===== config.mk =====
export PLATFORM = ihp-sg13g2
export DESIGN_NAME = prog_sequencer_flat
export DESIGN_NICKNAME = d
export VERILOG_FILES = /design/src/rtl/prog_sequencer_if.sv /design/src/rtl/prog_sequencer.sv /design/src/flat_wrapper.sv
export SDC_FILE = /design/constraint.sdc
export NUM_CORES = 1
export LEC_CHECK = 0
export BUFFER_PORTS_ARGS = -buffer_cell sg13g2_buf_2
export CAP_MARGIN = 15
export CORE_MARGIN = 25
export CORE_UTILIZATION = 30
export DETAILED_ROUTE_END_ITERATION = 7
export GPL_TIMING_DRIVEN = 0
export REMOVE_ABC_BUFFERS = 1
export SKIP_CTS_REPAIR_TIMING = 1
export SKIP_LAST_GASP = 1
export SYNTH_ARGS = -nofsm -noshare
export SYNTH_HDL_FRONTEND = slang
export SYNTH_SLANG_ARGS = --single-unit
export TNS_END_PERCENT = 100

===== constraint.sdc =====
create_clock -name clk -period 3.4 [get_ports clk]
set_clock_uncertainty 0.2 [all_clocks]
set_input_delay 0.51 -clock clk [delete_from_list [all_inputs] [get_ports clk]]
set_output_delay 0.51 -clock clk [all_outputs]
set_load 0.02 [all_outputs]

===== src/rtl/prog_sequencer_if.sv =====
// Handshake bundle between prog_sequencer and its host: the program-load port and the output-value FIFO port.
interface prog_sequencer_if;
    logic       load_valid;
    logic [2:0] load_data;
    logic       load_ready;
    logic [2:0] out_data;
    logic       out_valid;
    logic       out_ready;

    modport master (
        output load_valid, load_data, out_ready,
        input  load_ready, out_data, out_valid
    );

    modport slave (
        input  load_valid, load_data, out_ready,
        output load_ready, out_data, out_valid
    );
endinterface


===== src/rtl/prog_sequencer.sv =====
// Program store, opcode decode and IDLE/LOAD/START_RST/RUN/DONE run control for the 3-bit-opcode execute stage,
// with a valid/ready FIFO buffering the values the program outputs.
module prog_sequencer #(
    parameter int OUT_DEPTH = 8,
    parameter int CYC_W     = 16
) (
    input  logic             clk,
    input  logic             rst_n,
    prog_sequencer_if.slave  bus,
    input  logic             load_start,
    input  logic             start,
    output logic             prog_loaded,
    output logic             busy,
    output logic             done,
    output logic             overflow,
    output logic [CYC_W-1:0] cycle_cnt,
    output logic             exec_rst_n,
    input  logic [3:0]       exec_instr_ptr,
    input  logic             exec_halt,
    input  logic [2:0]       exec_reg_out,
    input  logic             exec_out_valid,
    output logic [2:0]       operand_id_reg,
    output logic [3:0]       instr_ptr_id_reg,
    output logic [1:0]       op1_sel,
    output logic [1:0]       op2_sel,
    output logic [1:0]       operation_sel,
    output logic [4:0]       reg_wr_en
);
    localparam int PTR_W = $clog2(OUT_DEPTH);

    typedef enum logic [2:0] {S_IDLE, S_LOAD, S_START_RST, S_RUN, S_DONE} state_t;
    typedef enum logic [2:0] {OP_ADV, OP_BXL, OP_BST, OP_JNZ, OP_BXC, OP_OUT, OP_BDV, OP_CDV} opcode_t;

    localparam logic [1:0] SEL_COMBO = 2'd0, SEL_LIT = 2'd1, SEL_REG_B = 2'd2, SEL_REG_C = 2'd3;
    localparam logic [1:0] OPN_SHIFT = 2'd0, OPN_XOR = 2'd1, OPN_MOD = 2'd2, OPN_JUMP = 2'd3;

    state_t           state_q;
    logic [3:0]       wptr_q;
    logic             load_ready_q, prog_loaded_q, busy_q, done_q, exec_rst_n_q, overflow_q;
    logic [CYC_W-1:0] cycle_cnt_q;
    logic [PTR_W:0]   rd_ptr_q, wr_ptr_q;
    logic [2:0]       prog_mem [16];
    logic [2:0]       fifo_mem [OUT_DEPTH];

    logic load_fire, fifo_empty, fifo_full, pop, push_req, push_ok;

    assign load_fire  = bus.load_valid && load_ready_q;
    assign fifo_empty = (rd_ptr_q == wr_ptr_q);
    assign fifo_full  = (rd_ptr_q[PTR_W-1:0] == wr_ptr_q[PTR_W-1:0]) && (rd_ptr_q[PTR_W] != wr_ptr_q[PTR_W]);
    assign pop        = !fifo_empty && bus.out_ready;
    assign push_req   = (state_q == S_RUN) && exec_out_valid;
    // A full FIFO still takes a push when the head leaves in the same cycle.
    assign push_ok    = push_req && (!fifo_full || pop);

    // NOTE: storage arrays have no reset; only the pointers that qualify their contents are reset.
    always_ff @(posedge clk) begin
        if (load_fire) prog_mem[wptr_q] <= bus.load_data;
        if (push_ok)   fifo_mem[wr_ptr_q[PTR_W-1:0]] <= exec_reg_out;
    end

    // NOTE: sequential state uses non-blocking assignments so every flop samples pre-edge values.
    always_ff @(posedge clk or negedge rst_n) begin
        if (!rst_n) begin
            state_q       <= S_IDLE;
            wptr_q        <= '0;
            load_ready_q  <= 1'b0;
            prog_loaded_q <= 1'b0;
            busy_q        <= 1'b0;
            done_q        <= 1'b0;
            exec_rst_n_q  <= 1'b0;
            overflow_q    <= 1'b0;
            cycle_cnt_q   <= '0;
            rd_ptr_q      <= '0;
            wr_ptr_q      <= '0;
        end else begin
            if (pop)                 rd_ptr_q   <= rd_ptr_q + 1'b1;
            if (push_ok)             wr_ptr_q   <= wr_ptr_q + 1'b1;
            if (push_req && !push_ok) overflow_q <= 1'b1;

            unique case (state_q)
                S_IDLE, S_DONE: begin
                    if (load_start) begin
                        state_q       <= S_LOAD;
                        wptr_q        <= '0;
                        load_ready_q  <= 1'b1;
                        prog_loaded_q <= 1'b0;
                        busy_q        <= 1'b1;
                        done_q        <= 1'b0;
                        exec_rst_n_q  <= 1'b0;
                    end else if (start && prog_loaded_q) begin
                        state_q      <= S_START_RST;
                        busy_q       <= 1'b1;
                        done_q       <= 1'b0;
                        exec_rst_n_q <= 1'b0;
                        overflow_q   <= 1'b0;
                        cycle_cnt_q  <= '0;
                        rd_ptr_q     <= '0;
                        wr_ptr_q     <= '0;
                    end
                end
                S_LOAD: begin
                    if (load_fire) begin
                        wptr_q <= wptr_q + 4'd1;
                        if (wptr_q == 4'd15) begin
                            state_q       <= S_IDLE;
                            load_ready_q  <= 1'b0;
                            busy_q        <= 1'b0;
                            prog_loaded_q <= 1'b1;
                        end
                    end
                end
                S_START_RST: begin
                    state_q      <= S_RUN;
                    exec_rst_n_q <= 1'b1;
                end
                S_RUN: begin
                    if (!exec_halt && cycle_cnt_q != {CYC_W{1'b1}}) cycle_cnt_q <= cycle_cnt_q + 1'b1;
                    if (exec_halt) begin
                        state_q <= S_DONE;
                        busy_q  <= 1'b0;
                        done_q  <= 1'b1;
                    end
                end
                default: state_q <= S_IDLE;
            endcase
        end
    end

    assign bus.load_ready = load_ready_q;
    assign bus.out_valid  = !fifo_empty;
    assign bus.out_data   = fifo_empty ? 3'd0 : fifo_mem[rd_ptr_q[PTR_W-1:0]];
    assign prog_loaded    = prog_loaded_q;
    assign busy           = busy_q;
    assign done           = done_q;
    assign overflow       = overflow_q;
    assign cycle_cnt      = cycle_cnt_q;
    assign exec_rst_n     = exec_rst_n_q;

    logic [3:0] operand_ptr;
    opcode_t    cur_op;

    assign operand_ptr      = exec_instr_ptr + 4'd1;
    assign cur_op           = opcode_t'(prog_mem[exec_instr_ptr]);
    assign operand_id_reg   = prog_mem[operand_ptr];
    assign instr_ptr_id_reg = exec_instr_ptr;

    // NOTE: every decode output gets a default first so no path through the case can infer a latch.
    always_comb begin
        op1_sel       = SEL_COMBO;
        op2_sel       = SEL_COMBO;
        operation_sel = OPN_SHIFT;
        reg_wr_en     = 5'b00000;
        unique case (cur_op)
            OP_ADV: reg_wr_en = 5'b00001;
            OP_BXL: begin
                op1_sel       = SEL_REG_B;
                op2_sel       = SEL_LIT;
                operation_sel = OPN_XOR;
                reg_wr_en     = 5'b00010;
            end
            OP_BST: begin
                operation_sel = OPN_MOD;
                reg_wr_en     = 5'b00010;
            end
            OP_JNZ: operation_sel = OPN_JUMP;
            OP_BXC: begin
                op1_sel       = SEL_REG_B;
                op2_sel       = SEL_REG_C;
                operation_sel = OPN_XOR;
                reg_wr_en     = 5'b00010;
            end
            OP_OUT: begin
                operation_sel = OPN_MOD;
                reg_wr_en     = 5'b01000;
            end
            OP_BDV: reg_wr_en = 5'b00010;
            OP_CDV: reg_wr_en = 5'b00100;
            default: reg_wr_en = 5'b00000;
        endcase
    end
endmodule

===== src/flat_wrapper.sv =====
// flat-port wrapper written by rule: the top's interface ports become plain ports
module prog_sequencer_flat 
#(
    parameter int OUT_DEPTH = 8,
    parameter int CYC_W     = 16
)
  (clk, rst_n, load_start, start, prog_loaded, busy, done, overflow, cycle_cnt, exec_rst_n, exec_instr_ptr, exec_halt, exec_reg_out, exec_out_valid, operand_id_reg, instr_ptr_id_reg, op1_sel, op2_sel, operation_sel, reg_wr_en, bus_load_valid, bus_load_data, bus_out_ready, bus_load_ready, bus_out_data, bus_out_valid);
  prog_sequencer_if bus_i ();
  input  logic clk;
  input  logic rst_n;
  input  logic load_start;
  input  logic start;
  output logic prog_loaded;
  output logic busy;
  output logic done;
  output logic overflow;
  output logic [CYC_W-1:0] cycle_cnt;
  output logic exec_rst_n;
  input  logic [3:0] exec_instr_ptr;
  input  logic exec_halt;
  input  logic [2:0] exec_reg_out;
  input  logic exec_out_valid;
  output logic [2:0] operand_id_reg;
  output logic [3:0] instr_ptr_id_reg;
  output logic [1:0] op1_sel;
  output logic [1:0] op2_sel;
  output logic [1:0] operation_sel;
  output logic [4:0] reg_wr_en;
  input wire logic [$bits(bus_i.load_valid)-1:0] bus_load_valid;
  input wire logic [$bits(bus_i.load_data)-1:0] bus_load_data;
  input wire logic [$bits(bus_i.out_ready)-1:0] bus_out_ready;
  output wire logic [$bits(bus_i.load_ready)-1:0] bus_load_ready;
  output wire logic [$bits(bus_i.out_data)-1:0] bus_out_data;
  output wire logic [$bits(bus_i.out_valid)-1:0] bus_out_valid;
  assign bus_i.load_valid = bus_load_valid;
  assign bus_i.load_data = bus_load_data;
  assign bus_i.out_ready = bus_out_ready;
  assign bus_load_ready = bus_i.load_ready;
  assign bus_out_data = bus_i.out_data;
  assign bus_out_valid = bus_i.out_valid;
  prog_sequencer #(.OUT_DEPTH(OUT_DEPTH), .CYC_W(CYC_W)) u_core (.clk(clk), .rst_n(rst_n), .bus(bus_i), .load_start(load_start), .start(start), .prog_loaded(prog_loaded), .busy(busy), .done(done), .overflow(overflow), .cycle_cnt(cycle_cnt), .exec_rst_n(exec_rst_n), .exec_instr_ptr(exec_instr_ptr), .exec_halt(exec_halt), .exec_reg_out(exec_reg_out), .exec_out_valid(exec_out_valid), .operand_id_reg(operand_id_reg), .instr_ptr_id_reg(instr_ptr_id_reg), .op1_sel(op1_sel), .op2_sel(op2_sel), .operation_sel(operation_sel), .reg_wr_en(reg_wr_en));
endmodule

===== ihp-sg13g2_excerpts/config.mk =====
# From ihp-sg13g2/config.mk (excerpt)
# The design's config.mk overrides what is set with ?=.
export DONT_USE_CELLS += \
sg13g2_lgcp_1 \
sg13g2_sighold \
sg13g2_slgcp_1 \
sg13g2_dfrbp_2
export MIN_ROUTING_LAYER    ?= Metal2
export MAX_ROUTING_LAYER    ?= Metal5

===== ihp-sg13g2_excerpts/tech.lef =====
# From ihp-sg13g2/lef/sg13g2_tech.lef (excerpt)
LAYER Metal2
  TYPE ROUTING ;
  DIRECTION VERTICAL ;
  PITCH 0.48 ;
  WIDTH 0.20 ;
END Metal2
LAYER Metal3
  TYPE ROUTING ;
  DIRECTION HORIZONTAL ;
  PITCH 0.42 ;
  WIDTH 0.20 ;
END Metal3
LAYER Metal4
  TYPE ROUTING ;
  DIRECTION VERTICAL ;
  PITCH 0.48 ;
  WIDTH 0.20 ;
END Metal4
LAYER Metal5
  TYPE ROUTING ;
  DIRECTION HORIZONTAL ;
  PITCH 0.42 ;
  WIDTH 0.20 ;
END Metal5
# From ihp-sg13g2/lef/sg13g2_stdcell.lef (excerpt)
SITE CoreSite
  CLASS CORE ;
  SIZE 0.48 BY 3.78 ;
END CoreSite

===== ihp-sg13g2_excerpts/setRC.tcl =====
# From ihp-sg13g2/setRC.tcl (excerpt)
# Resistance in kohm and capacitance in pF, per um of wire. Final timing uses extracted values instead.
set_layer_rc -layer Metal2 -resistance 2.53519E-03 -capacitance 1.69121E-04
set_layer_rc -layer Metal3 -resistance 1.54329E-03 -capacitance 1.82832E-04
set_layer_rc -layer Metal4 -resistance 6.31424E-04 -capacitance 1.66454E-04
set_layer_rc -layer Metal5 -resistance 6.84051E-04 -capacitance 8.57431E-05
set_wire_rc -signal -resistance 2.07259E-03 -capacitance 1.73072E-04
set_wire_rc -clock -resistance 2.48603E-03 -capacitance 1.44812E-04

===== ihp-sg13g2_excerpts/cells.lib =====
/* Excerpt of the cell library that the flow read, with its values unchanged. Cells: for some kinds
   of gate, the type with the most instances after synthesis (run 1). It also covers part of the
   worst setup path after synthesis (run 1). Some of that path's arcs have their delay table, in
   full. Where several tables fit an arc's edges, the slowest sets its delay; tables that set no
   delay on this path are left out. Other cells, attributes and tables are omitted. */
/* ihp-sg13g2/lib/sg13g2_stdcell_typ_1p20V_25C.lib */
library (sg13g2_stdcell_typ_1p20V_25C) {
  delay_model : table_lookup;
  capacitive_load_unit (1,pf);
  leakage_power_unit : "1pW";
  time_unit : "1ns";
  voltage_unit : "1V";
  input_threshold_pct_fall : 50;
  input_threshold_pct_rise : 50;
  nom_temperature : 25;
  nom_voltage : 1.2;
  output_threshold_pct_fall : 50;
  output_threshold_pct_rise : 50;
  slew_lower_threshold_pct_fall : 20;
  slew_lower_threshold_pct_rise : 20;
  slew_upper_threshold_pct_fall : 80;
  slew_upper_threshold_pct_rise : 80;
  operating_conditions (sg13g2_stdcell_typ_1p20V_25C) {
    process : 1;
    temperature : 25;
    voltage : 1.2;
  }
  lu_table_template (TIMING_DELAY_7x7ds1) {
    variable_1 : input_net_transition;
    variable_2 : total_output_net_capacitance;
  }
  cell (sg13g2_a21oi_1) {
    area : 9.072;
    cell_leakage_power : 114.477;
    pin (Y) {
      direction : "output";
      function : "!((A1*A2)+B1)";
    }
    pin (A1) {
      direction : "input";
      capacitance : 0.00301392;
      rise_capacitance : 0.00298592;
      fall_capacitance : 0.00304192;
    }
    pin (A2) {
      direction : "input";
      capacitance : 0.00304949;
      rise_capacitance : 0.00309582;
      fall_capacitance : 0.00300316;
    }
    pin (B1) {
      direction : "input";
      capacitance : 0.00287829;
      rise_capacitance : 0.0029488;
      fall_capacitance : 0.00280779;
    }
  }
  cell (sg13g2_buf_2) {
    area : 9.072;
    pin (X) {
      direction : "output";
      function : "A";
      timing () {
        related_pin : "A";
        timing_sense : positive_unate;
        timing_type : combinational;
        cell_fall (TIMING_DELAY_7x7ds1) {
          index_1 ("0.0186, 0.0966, 0.174, 0.3294, 0.6408, 1.263, 2.5074");
          index_2 ("0.001, 0.0468, 0.078, 0.1296, 0.216, 0.36, 0.6");
          values ( \
            "0.0610477, 0.122568, 0.157706, 0.215185, 0.311077, 0.470558, 0.736255", \
            "0.0973287, 0.160149, 0.195372, 0.252816, 0.348678, 0.508213, 0.773823", \
            "0.121182, 0.185907, 0.221283, 0.278717, 0.374545, 0.533945, 0.799671", \
            "0.154834, 0.224317, 0.259635, 0.317004, 0.4127, 0.572011, 0.837483", \
            "0.200369, 0.278554, 0.314848, 0.371552, 0.466412, 0.625818, 0.890958", \
            "0.25536, 0.348347, 0.386094, 0.442896, 0.537948, 0.696205, 0.961124", \
            "0.323575, 0.436744, 0.478766, 0.539276, 0.635419, 0.794093, 1.05872" \
          );
        }
      }
    }
    pin (A) {
      direction : "input";
      capacitance : 0.00261926;
      rise_capacitance : 0.002663;
      fall_capacitance : 0.00257552;
    }
  }
  cell (sg13g2_dfrbpq_1) {
    area : 48.9888;
    cell_leakage_power : 510.516;
    pin (Q) {
      direction : "output";
      function : "IQ";
    }
    pin (CLK) {
      direction : "input";
      capacitance : 0.00276968;
      rise_capacitance : 0.00296935;
      fall_capacitance : 0.00253673;
    }
    pin (D) {
      direction : "input";
      capacitance : 0.00141962;
      rise_capacitance : 0.00140953;
      fall_capacitance : 0.00142972;
    }
    pin (RESET_B) {
      direction : "input";
      capacitance : 0.00508666;
      rise_capacitance : 0.00509659;
      fall_capacitance : 0.00507838;
    }
    ff (IQ,IQN) {
      clear : "RESET_B'";
      clocked_on : "CLK";
      next_state : "D";
    }
  }
  cell (sg13g2_mux2_1) {
    area : 18.144;
    cell_leakage_power : 246.339;
    pin (X) {
      direction : "output";
      function : "(!S*A0)+(S*A1)";
    }
    pin (A0) {
      direction : "input";
      capacitance : 0.00278055;
      rise_capacitance : 0.00282301;
      fall_capacitance : 0.00273808;
    }
    pin (A1) {
      direction : "input";
      capacitance : 0.00288461;
      rise_capacitance : 0.0029269;
      fall_capacitance : 0.00284232;
    }
    pin (S) {
      direction : "input";
      capacitance : 0.00505031;
      rise_capacitance : 0.00509659;
      fall_capacitance : 0.00500403;
    }
  }
  cell (sg13g2_mux4_1) {
    area : 38.1024;
    pin (X) {
      direction : "output";
      function : "(A0*(!S0*!S1))+(A1*(S0*!S1))+(A2*(!S0*S1))+(A3*(S0*S1))";
      timing () {
        related_pin : "S0";
        timing_sense : negative_unate;
        timing_type : combinational;
        when : "(A2 * !A3 * S1)";
        cell_fall (TIMING_DELAY_7x7ds1) {
          index_1 ("0.0186, 0.0966, 0.174, 0.3294, 0.6408, 1.263, 2.5074");
          index_2 ("0.001, 0.0234, 0.039, 0.0648, 0.108, 0.18, 0.3");
          values ( \
            "0.194835, 0.275779, 0.316005, 0.376246, 0.473544, 0.633285, 0.898353", \
            "0.234428, 0.315231, 0.355565, 0.416041, 0.513167, 0.672991, 0.938279", \
            "0.259685, 0.3404, 0.380296, 0.440952, 0.538142, 0.697789, 0.963171", \
            "0.296848, 0.377372, 0.417106, 0.477745, 0.574825, 0.734406, 0.999884", \
            "0.352369, 0.433161, 0.472763, 0.533236, 0.630368, 0.789764, 1.05485", \
            "0.432988, 0.514317, 0.554269, 0.61458, 0.711835, 0.871289, 1.13639", \
            "0.545097, 0.628162, 0.66899, 0.729649, 0.827378, 0.987331, 1.25271" \
          );
        }
      }
    }
    pin (A0) {
      direction : "input";
      capacitance : 0.0027824;
      rise_capacitance : 0.00282588;
      fall_capacitance : 0.00273892;
    }
    pin (A1) {
      direction : "input";
      capacitance : 0.00275974;
      rise_capacitance : 0.00280055;
      fall_capacitance : 0.00271894;
    }
    pin (A2) {
      direction : "input";
      capacitance : 0.00278105;
      rise_capacitance : 0.0028228;
      fall_capacitance : 0.0027393;
    }
    pin (A3) {
      direction : "input";
      capacitance : 0.00284281;
      rise_capacitance : 0.00288339;
      fall_capacitance : 0.00280222;
    }
    pin (S0) {
      direction : "input";
      capacitance : 0.00824878;
      rise_capacitance : 0.00983066;
      fall_capacitance : 0.0066669;
    }
    pin (S1) {
      direction : "input";
      capacitance : 0.00501805;
      rise_capacitance : 0.0050733;
      fall_capacitance : 0.0049628;
    }
  }
  cell (sg13g2_nor2_1) {
    area : 7.2576;
    cell_leakage_power : 82.9235;
    pin (Y) {
      direction : "output";
      function : "!(A+B)";
    }
    pin (A) {
      direction : "input";
      capacitance : 0.00304068;
      rise_capacitance : 0.00301218;
      fall_capacitance : 0.00306918;
    }
    pin (B) {
      direction : "input";
      capacitance : 0.00291906;
      rise_capacitance : 0.00299277;
      fall_capacitance : 0.00284534;
    }
  }
  cell (sg13g2_nor3_1) {
    area : 9.072;
    pin (Y) {
      direction : "output";
      function : "!(A+B+C)";
      timing () {
        related_pin : "A";
        timing_sense : negative_unate;
        timing_type : combinational;
        cell_rise (TIMING_DELAY_7x7ds1) {
          index_1 ("0.0186, 0.0966, 0.174, 0.3294, 0.6408, 1.263, 2.5074");
          index_2 ("0.001, 0.0234, 0.039, 0.0648, 0.108, 0.18, 0.3");
          values ( \
            "0.0767666, 0.275602, 0.412142, 0.637529, 1.01487, 1.64369, 2.69153", \
            "0.10234, 0.302984, 0.439952, 0.666129, 1.04405, 1.67329, 2.72087", \
            "0.117871, 0.324683, 0.461865, 0.68812, 1.06613, 1.6956, 2.74491", \
            "0.138629, 0.36402, 0.503558, 0.730314, 1.10864, 1.73853, 2.78774", \
            "0.162883, 0.429912, 0.579687, 0.813857, 1.19485, 1.82446, 2.87327", \
            "0.189889, 0.530382, 0.701577, 0.958264, 1.3575, 1.99605, 3.04455", \
            "0.23146, 0.67351, 0.885641, 1.18532, 1.63072, 2.31122, 3.38852" \
          );
        }
      }
    }
    pin (A) {
      direction : "input";
      capacitance : 0.00301098;
      rise_capacitance : 0.00297013;
      fall_capacitance : 0.00305182;
    }
    pin (B) {
      direction : "input";
      capacitance : 0.00302226;
      rise_capacitance : 0.00301265;
      fall_capacitance : 0.00303188;
    }
    pin (C) {
      direction : "input";
      capacitance : 0.00289876;
      rise_capacitance : 0.00297618;
      fall_capacitance : 0.00282134;
    }
  }
}

**After elaboration in Yosys (flattened, before gate mapping)**

Memories as Yosys holds them, arrays and structs flattened.
Cells that the tools add are included.

- Register bits after elaboration: 37
- Bits in writable memories: 72
- Input bits: 18
- Output and inout bits: 44
- Word-level logic and storage cells: 123
- Memories: 2

Memories:

| name | words | width | rd ports | clocked after Yosys merged registers in | wr ports | line | text |
|---|---|---|---|---|---|---|---|
| u_core.prog_mem | 16 | 3 | 2 | 0 | 1 | prog_sequencer.sv:42 | `logic [2:0] prog_mem [16];` |
| u_core.fifo_mem | 8 | 3 | 1 | 0 | 1 | prog_sequencer.sv:43 | `logic [2:0] fifo_mem [OUT_DEPTH];` |

- $add $sub $neg: 5
- Equal/unequal tests: 24
- Multiplexer cells: 51
- Reductions and logical operators: 30

Operator list:

| cell | number |
|---|---|
| $mux W16 | 3 |
| $mux W4 | 10 |
| $pmux W16 S2 | 1 |
| $mux W1 | 20 |
| $mux W3 | 6 |
| $add A16 B1 Y16 const B | 1 |
| $add A4 B1 Y4 const B | 4 |
| $ne A16 B16 Y1 const B | 1 |
| $pmux W4 S4 | 1 |
| $eq A3 B3 Y1 const B | 5 |
| $eq A3 B2 Y1 const B | 4 |
| $pmux W3 S4 | 1 |
| $reduce_and A4 Y1 | 3 |
| $logic_and A1 B1 Y1 | 8 |
| $ne A2 B2 Y1 const B | 4 |
| $pmux W1 S2 | 4 |
| $pmux W4 S2 | 1 |
| $eq A3 B1 Y1 const B | 2 |
| $logic_not A3 Y1 | 2 |
| $ne A2 B1 Y1 const B | 3 |
| $pmux W2 S3 | 1 |
| $reduce_and A3 Y1 | 2 |
| $reduce_bool A2 Y1 | 3 |
| $reduce_or A2 Y1 | 3 |
| 14 further kinds | 17 |

**Logic depth before layout (Yosys ltp)**

Gate-level depths: netlist (run 1).

- Word-level depth: 11
- Gate-level depth with buffers: 10
- Depth with buffers taken out: 7

**Worst setup path before layout (run 1)**

No wires, ideal clock.

- Path kind: input -> output
- From: in exec_instr_ptr[1]
- To: out reg_wr_en[1]
- Arrival time: 1.734 ns
- Data required time: 2.690 ns
- Slack: 0.956 ns
- Stages on the path: 7
- Path buffers: 3
- Path through: buf_2 -> buf_4 -> mux4_1 -> mux4_1 -> buf_2 -> nor3_1 -> nor2b_1

- Cells in the longest elaborated chain, start to end: 4
- Elaborated cells on any way between the ends: 10
- Those cells by class: eq/ne (6); mux (1); reduce/logical (2); memory (1)

RTL lines:

| item | line | text |
|---|---|---|
| start: declaration | flat_wrapper.sv:19 | `input logic [3:0] exec_instr_ptr;` |
| $mem_v2 Z16 W3 (*) | - |  |
| $eq A3 B1 Y1 (tied with other cells) | prog_sequencer.sv:153 | `unique case (cur_op)` |
| $reduce_or A4 Y1 (no line) | - |  |
| $pmux W4 S4 (*) | prog_sequencer.sv:153 |  |
| end: declaration | flat_wrapper.sv:28 | `output logic [4:0] reg_wr_en;` |

Every way passes the cells marked *; elsewhere a longest branch is shown, timed or not.

**Worst setup path in the final report (run 1)**

- From: in exec_instr_ptr[1]
- To: out op1_sel[1]

- Cells in the longest elaborated chain, start to end: 4
- Elaborated cells on any way between the ends: 5
- Those cells by class: eq/ne (2); mux (1); reduce/logical (1); memory (1)

RTL lines:

| item | line | text |
|---|---|---|
| $mem_v2 Z16 W3 (*) | - |  |
| $eq A3 B1 Y1 or $eq A3 B3 Y1 (tied branches) | prog_sequencer.sv:153 |  |
| $reduce_or A2 Y1 (no line) (*) | - |  |
| $mux W2 (*) | prog_sequencer.sv:153 |  |
| end: declaration | flat_wrapper.sv:25 | `output logic [1:0] op1_sel;` |

Marks and branches as above.

**Cells and area after synthesis (run 1), for the excerpt's cell types**

Instances and area:

| cell type | number | total area (um^2) |
|---|---|---|
| dfrbpq_1 | 109 | 5339.8 |
| mux2_1 | 81 | 1469.7 |
| nor2_1 | 42 | 304.8 |
| a21oi_1 | 33 | 299.4 |
| mux4_1 | 25 | 952.6 |
| buf_2 | 19 | 172.4 |
| nor3_1 | 16 | 145.2 |
| other types (32) | 236 | 2350.8 |
| all cells | 561 | 11034.5 |

**Cell delays on the worst setup path before layout (run 1)**

No wires, ideal clock.

- Path kind: input -> output
- Arrival at the input port: 0.5100 ns

Arcs:

| cell type | arc | edges | input transition (ns) | fanout | load capacitance (pF) | arc delay (ns) | arrival at the output (ns) |
|---|---|---|---|---|---|---|---|
| buf_2 | A -> X | rise -> rise | 0.0000 | 3 | 0.0164 | 0.0706 | 0.5806 |
| buf_4 | A -> X | rise -> rise | 0.0442 | 10 | 0.0936 | 0.1605 | 0.7410 |
| mux4_1 | S0 -> X | rise -> fall | 0.1071 | 1 | 0.0027 | 0.2441 | 0.9852 |
| mux4_1 | A2 -> X | fall -> fall | 0.0381 | 1 | 0.0026 | 0.1836 | 1.1687 |
| buf_2 | A -> X | fall -> fall | 0.0383 | 8 | 0.0240 | 0.1012 | 1.2699 |
| nor3_1 | A -> Y | fall -> rise | 0.0494 | 2 | 0.0230 | 0.2828 | 1.5528 |
| nor2b_1 | A -> Y | rise -> fall | 0.3189 | 1 | 0.0200 | 0.1817 | 1.7345 |

- Arrival time: 1.7345 ns
- Data required time: 2.6900 ns
- Slack: 0.9555 ns

==> results of run 1 <==
==> power breakdown <==
| group | internal, mW | switching, mW | total [mW] |
|---|---|---|---|
| registers | 2.34 | 0.231 | 2.57 |
| logic | 0.617 | 0.627 | 1.24 |
| clock network | 0.708 | 0.368 | 1.08 |
| total | 3.66 | 1.23 | 4.89 |
==> stage by stage <==
step           hold slack, ps  area [um^2]  std cells
3_5_place_dp             96.3        11800        673
5_1_grt                   127        12500        693
2_1_floorplan            97.9        11000        577
4_1_cts                   114        12500        693
6_report                  112        12500        693
3_3_place_gp              105        11500        636
==> cells by family (layout without fill, tap and decap cells) <==
| kind of cell | Yosys count | in the layout | synth area share |
|---|---|---|---|
| flip-flops | 109 | 109 | 0.484 |
| XOR/XNOR | 11 | 11 | 0.0145 |
| buffers and inverters | 82 | 142 | 0.0661 |
| AO/OA/AOI/OAI | 89 | 89 | 0.0785 |
| multiplexers | 106 | 106 | 0.220 |
| AND/OR/NAND/NOR | 162 | 162 | 0.136 |
| other | 2 | 74 | 0.00132 |
==> cell usage in the layout, fill, tap and decap left out, types with 5 or more instances in the layout <==
cell             count
sg13g2_a22oi_1      18
sg13g2_nor4_2        5
sg13g2_buf_2        59
sg13g2_nor2_1       42
sg13g2_o21ai_1      31
sg13g2_inv_1        28
sg13g2_nor3_1       16
sg13g2_nand3_1      20
sg13g2_buf_1        37
sg13g2_xnor2_1       7
sg13g2_dfrbpq_1    109
sg13g2_tiehi        72
sg13g2_and2_1       10
sg13g2_buf_16       16
sg13g2_nand2b_1      7
sg13g2_nor2b_1      12
sg13g2_a21o_1        6
sg13g2_nand4_1      11
sg13g2_a21oi_1      33
sg13g2_mux2_1       81
sg13g2_nand2_1      20
sg13g2_mux4_1       25
==> cell usage after synthesis (all sizes together), types with 6 or more instances <==
| cell type | number | share of area |
|---|---|---|
| a21oi | 34 | 0.028 |
| xnor2 | 7 | 0.0092 |
| nor4 | 7 | 0.012 |
| nor3 | 17 | 0.015 |
| inv | 26 | 0.013 |
| a21o | 6 | 0.0069 |
| dfrbpq | 109 | 0.48 |
| nor2 | 43 | 0.029 |
| nand2b | 7 | 0.0058 |
| o21ai | 31 | 0.025 |
| mux4 | 25 | 0.086 |
| a22oi | 18 | 0.018 |
| buf | 56 | 0.053 |
| nand2 | 21 | 0.014 |
| nand4 | 11 | 0.011 |
| nand3 | 20 | 0.016 |
| mux2 | 81 | 0.13 |
| nor2b | 13 | 0.011 |
| and2 | 10 | 0.0082 |
==> registers in the layout, summed over array words and instances (netlist names) <==
name,count
u_core.rd_ptr_q,4
u_core.wr_ptr_q,4
u_core.fifo_mem,24
u_core.done,1
u_core.busy,1
u_core.wptr_q,4
u_core.prog_loaded,1
u_core.cycle_cnt,16
u_core.exec_rst_n,1
u_core.overflow,1
u_core.bus.load_ready,1
u_core.state_q,3
u_core.prog_mem,48
==> final cells by class <==
| class | instances | area (um^2) | share of cell area |
|---|---|---|---|
| Sequential cell | 109 | 5340 | 0.426 |
| Multi-Input combinational cell | 368 | 4950 | 0.395 |
| Timing Repair Buffer | 96 | 804 | 0.0641 |
| Clock buffer | 17 | 749 | 0.0598 |
| Tie cell | 74 | 537 | 0.0428 |
| Inverter | 26 | 143 | 0.0114 |
| Clock inverter | 3 | 16.3 | 0.00130 |
==> critical path: stages <==
cell and delay, ps:
sg13g2_buf_2 50, sg13g2_buf_1 190, sg13g2_buf_1 280, sg13g2_buf_1 290, sg13g2_mux4_1 290, sg13g2_a22oi_1 100
sg13g2_nand3_1 240, sg13g2_xnor2_1 150, sg13g2_nor2_1 80, sg13g2_buf_2 120
==> routing by layer <==
metal   up-vias  wire length, um  GRT usage
Metal2     1970            10200      0.107
Metal1     2294                -          -
Metal4        0              313   0.000372
Metal5        -                0          0
Metal3       57             9800     0.0827
==> final timing paths <==
check                                   startpoint                    end  slack, ps  cells after the start
worst min-delay path               u_core.overflow        u_core.overflow        110                      2
max in group asynchronous                    rst_n   u_core.cycle_cnt[15]       2040                      4
worst min register to register     u_core.overflow        u_core.overflow        110                      2
worst max register to register  u_core.rd_ptr_q[0]  u_core.fifo_mem[3][0]       1550                      6
min in group asynchronous                    rst_n       u_core.wptr_q[0]        370                      2
worst max-delay path             exec_instr_ptr[1]             op1_sel[1]        390                     10
==> results.cfg, run 1 <==
[outcome]
outcome = finished with violations
violations_in_the_final_reports = fanout limit

[floorplan]
dieHeight_um = 242
well_tap_count = 0
io-pin-count = 62
start_util = 0.306
die_outline_area_mm2 = 0.0585
rows = 50
die_width_um = 242
placeableCoreArea_mm2 = 0.0361

[synthesis]
synth-seq-area-share = 0.484
yosysWarningCount = 1
syn_avg_cell_area_um2 = 19.7
synth_flop_cell = sg13g2_dfrbpq_1
synth_area_mm2 = 0.0110
synth-seq-cells = 109
cell_count_after_synthesis = 561
synth.distinct_cells = 39

[clocking]
cts_num_sinks = 109
clockBufferDepth = 2
htree_num_levels = 4
cts_tree = built
clk_pin_slew_worst_paths_ps = 30
clk-insertion-delay-late_ps = 300
cts-buffers-inserted = 17
cts.root.buffer_cell = sg13g2_buf_8

[sta]
grt_setup_unrepaired = false
relSlewSlack = 0.802
final_period_minus_worst_setup_slack_ps = 3010
setup_tns_ps = 0
setup_viol = 0
max_fanout_violation_count = 1
slew_viol_final = 0
timing_hold_violations_final = 0
timing.final.crit_share = 0.887
worst_pin_slew_ps = 497
max_clock_freq_mhz = 332
slack_of_the_critical_path_ps = 386

[layout]
antenna_cells = 0
final_layout_size_suffix_gt1_frac = 0.126
fillerInstances = 2292
layout-area-overhead-vs-synth_pct = 13.6
finalNetCount = 710
postLayoutCoreUtil = 0.347

[critical_path]
timing.critical_path.fanout_max = 8
critPathRequiredTime_ps = 2690
critPathCaptureType = primary output
timing.critical_path.from_type = input port
timing.setup.critical_path_class = input port to primary output
worst-endpoint-arrival_ps = 2300

[routing]
ant_nets = 0
drt_iter0_drc = 174
detail_route.wirelength_mm = 20.3
num_vias = 4321
detail_route.wl_per_cell_um = 29.3
drc = 0
via_per_inst = 6.24
drt_first_pass_iters = 4

[power]
vdd.ir_drop.worst_mv = 4.27
power.static_leakage_nw = 1540
power_per_cell_area_mw_per_mm2 = 390
fin_total_pwr_mw = 4.89

[placement]
gpl.final_weighted_congestion = 0.538
io_buffers = 59
post-place-ws_ps = 412
hpwl_mm = 15.8

[global_route]
initial_antenna_violation_count = 0
globalRouteTotalUtil = 0.0470
largest_net_degree_at_the_start_of_global_routing = 17
grt_overflow_total = 0
grt_first_pass_wirelength_mm = 31.2
vias_in_the_first_global_route = 4604

[run]
maxcap_violations = 0

[hold_path]
hp-class = flop to flop
Power figures use the tool's default switching activity.
==> run 2, diff against run 1 <==
CORE_UTILIZATION = 60   (was 30)
PLACE_DENSITY = 0.83   (was not set)
==> run 2 against run 1 <==
Effect of this change: the run still ends with fanout limit unresolved; global-route usage increased by 3.5 points; first-iteration DRC count increased by 64%; combinational power about the same; largest power group unchanged; largest cell class unchanged; highest routed layer unchanged; maximum frequency increased by 1.7%.
==> results.cfg, run 2 (synthesized netlist as in run 1, its figures left out) <==
[global_route]
globalRouteTotalUtil = 0.0819
grt_first_pass_wirelength_mm = 32.0
initial_antenna_violation_count = 0
vias_in_the_first_global_route = 4666
largest_net_degree_at_the_start_of_global_routing = 17
grt_overflow_total = 0

[routing]
drt_first_pass_iters = 4
via_per_inst = 6.58
num_vias = 4560
detail_route.wirelength_mm = 20.4
drt_iter0_drc = 285
detail_route.wl_per_cell_um = 29.4
drc = 0
ant_nets = 0

[clocking]
clk_pin_slew_worst_paths_ps = 40
clk-insertion-delay-late_ps = 340
cts_tree = built
htree_num_levels = 4
cts-buffers-inserted = 17
cts.root.buffer_cell = sg13g2_buf_4
cts_num_sinks = 109
clockBufferDepth = 2

[outcome]
outcome = finished with violations
violations_in_the_final_reports = fanout limit

[critical_path]
reg2reg_setup_slack_ps = 1510
timing.critical_path.fanout_max = 8
timing.setup.critical_path_class = input port to primary output
worst-endpoint-arrival_ps = 2250
critPathRequiredTime_ps = 2690
critPathCaptureType = primary output
timing.critical_path.from_type = input port

[placement]
placement.cell_area_mm2 = 0.0118
gpl.final_weighted_congestion = 0.531
hpwl_mm = 16.3
io_buffers = 59

[layout]
mostFrequentLayoutCell = sg13g2_dfrbpq_1
largest_register = u_core.prog_mem
layout.cells.most_common_list = sg13g2_dfrbpq_1 (109), sg13g2_mux2_1 (81), sg13g2_tiehi (72)
final_layout_size_suffix_gt1_frac = 0.126
final_cell_area_mm2 = 0.0122
postLayoutCoreUtil = 0.683
antenna_cells = 0
fillerInstances = 813
largest_register_ffs = 48
layout-area-overhead-vs-synth_pct = 10.4
finalNetCount = 710

[run]
maxcap_violations = 0

[sta]
worst_pin_slew_ps = 432
setup_viol = 0
setup_tns_ps = 0
max_fanout_violation_count = 1
relSlewSlack = 0.828
max_clock_freq_mhz = 337
timing.final.crit_share = 0.872
grt_setup_unrepaired = false
final_period_minus_worst_setup_slack_ps = 2960
hold_ws_ps = 95.9
slew_viol_final = 0
timing_hold_violations_final = 0

[power]
power_per_cell_area_mw_per_mm2 = 368
power.static_leakage_nw = 426
vdd.ir_drop.worst_mv = 3.73

[floorplan]
die_width_um = 186
rows = 35
well_tap_count = 0
placeableCoreArea_mm2 = 0.0178
die_outline_area_mm2 = 0.0345
io-pin-count = 62
dieHeight_um = 186
start_util = 0.618

[hold_path]
hp-class = flop to flop
-- run 2: worst max-delay path, stage by stage --
cell            delay, ps
sg13g2_buf_2           50
sg13g2_buf_1          150
sg13g2_buf_1          210
sg13g2_buf_1          260
sg13g2_mux4_1         300
sg13g2_a22oi_1        120
sg13g2_nand3_1        260
sg13g2_xnor2_1        160
sg13g2_nor2_1         100
sg13g2_buf_2          130
-- run 2: path summary, 6_finish.rpt --
kind / from / to / depth (start not counted)
max: exec_instr_ptr[1] / op2_sel[0] / 10
min: u_core.busy / u_core.busy / 2
max reg2reg: u_core.rd_ptr_q[0] / u_core.fifo_mem[6][2] / 6
min reg2reg: u_core.busy / u_core.busy / 2
max in group asynchronous: rst_n / u_core.cycle_cnt[4] / 3
min in group asynchronous: rst_n / u_core.wr_ptr_q[2] / 2
-- run 2: area by class of cell --
class	instances	area (um^2)	share of cell area
tie cells	74	537	0.0441
repair buffers	96	804	0.0660
inverters	26	143	0.0118
flip-flops and latches	109	5340	0.438
multi-input cells	368	4950	0.406
clock inverters	3	16.3	0.00134
clock buffers	17	392	0.0322
-- run 2: stage by stage --
stage	total power, mW	cells	worst slack (ps)
floorplan	3.39	577	1180
global placement	3.74	636	716
detailed placement	3.85	673	422
CTS	4.50	693	419
global route	4.70	693	257
finish	4.48	693	436
-- run 2: per-layer routing --
| layer | track usage | vias up | wire, um |
|---|---|---|---|
| Metal1 | - | 2299 | - |
| Metal2 | 0.219 | 2107 | 10900 |
| Metal3 | 0.119 | 154 | 8520 |
| Metal4 | 0.00158 | 0 | 926 |
| Metal5 | 0 | - | 0 |
-- run 2: report_power, final --
part           internal, mW  total (mW)  switching [mW]
clock network         0.358       0.652           0.293
logic                 0.615        1.25           0.637
registers              2.33        2.58           0.246
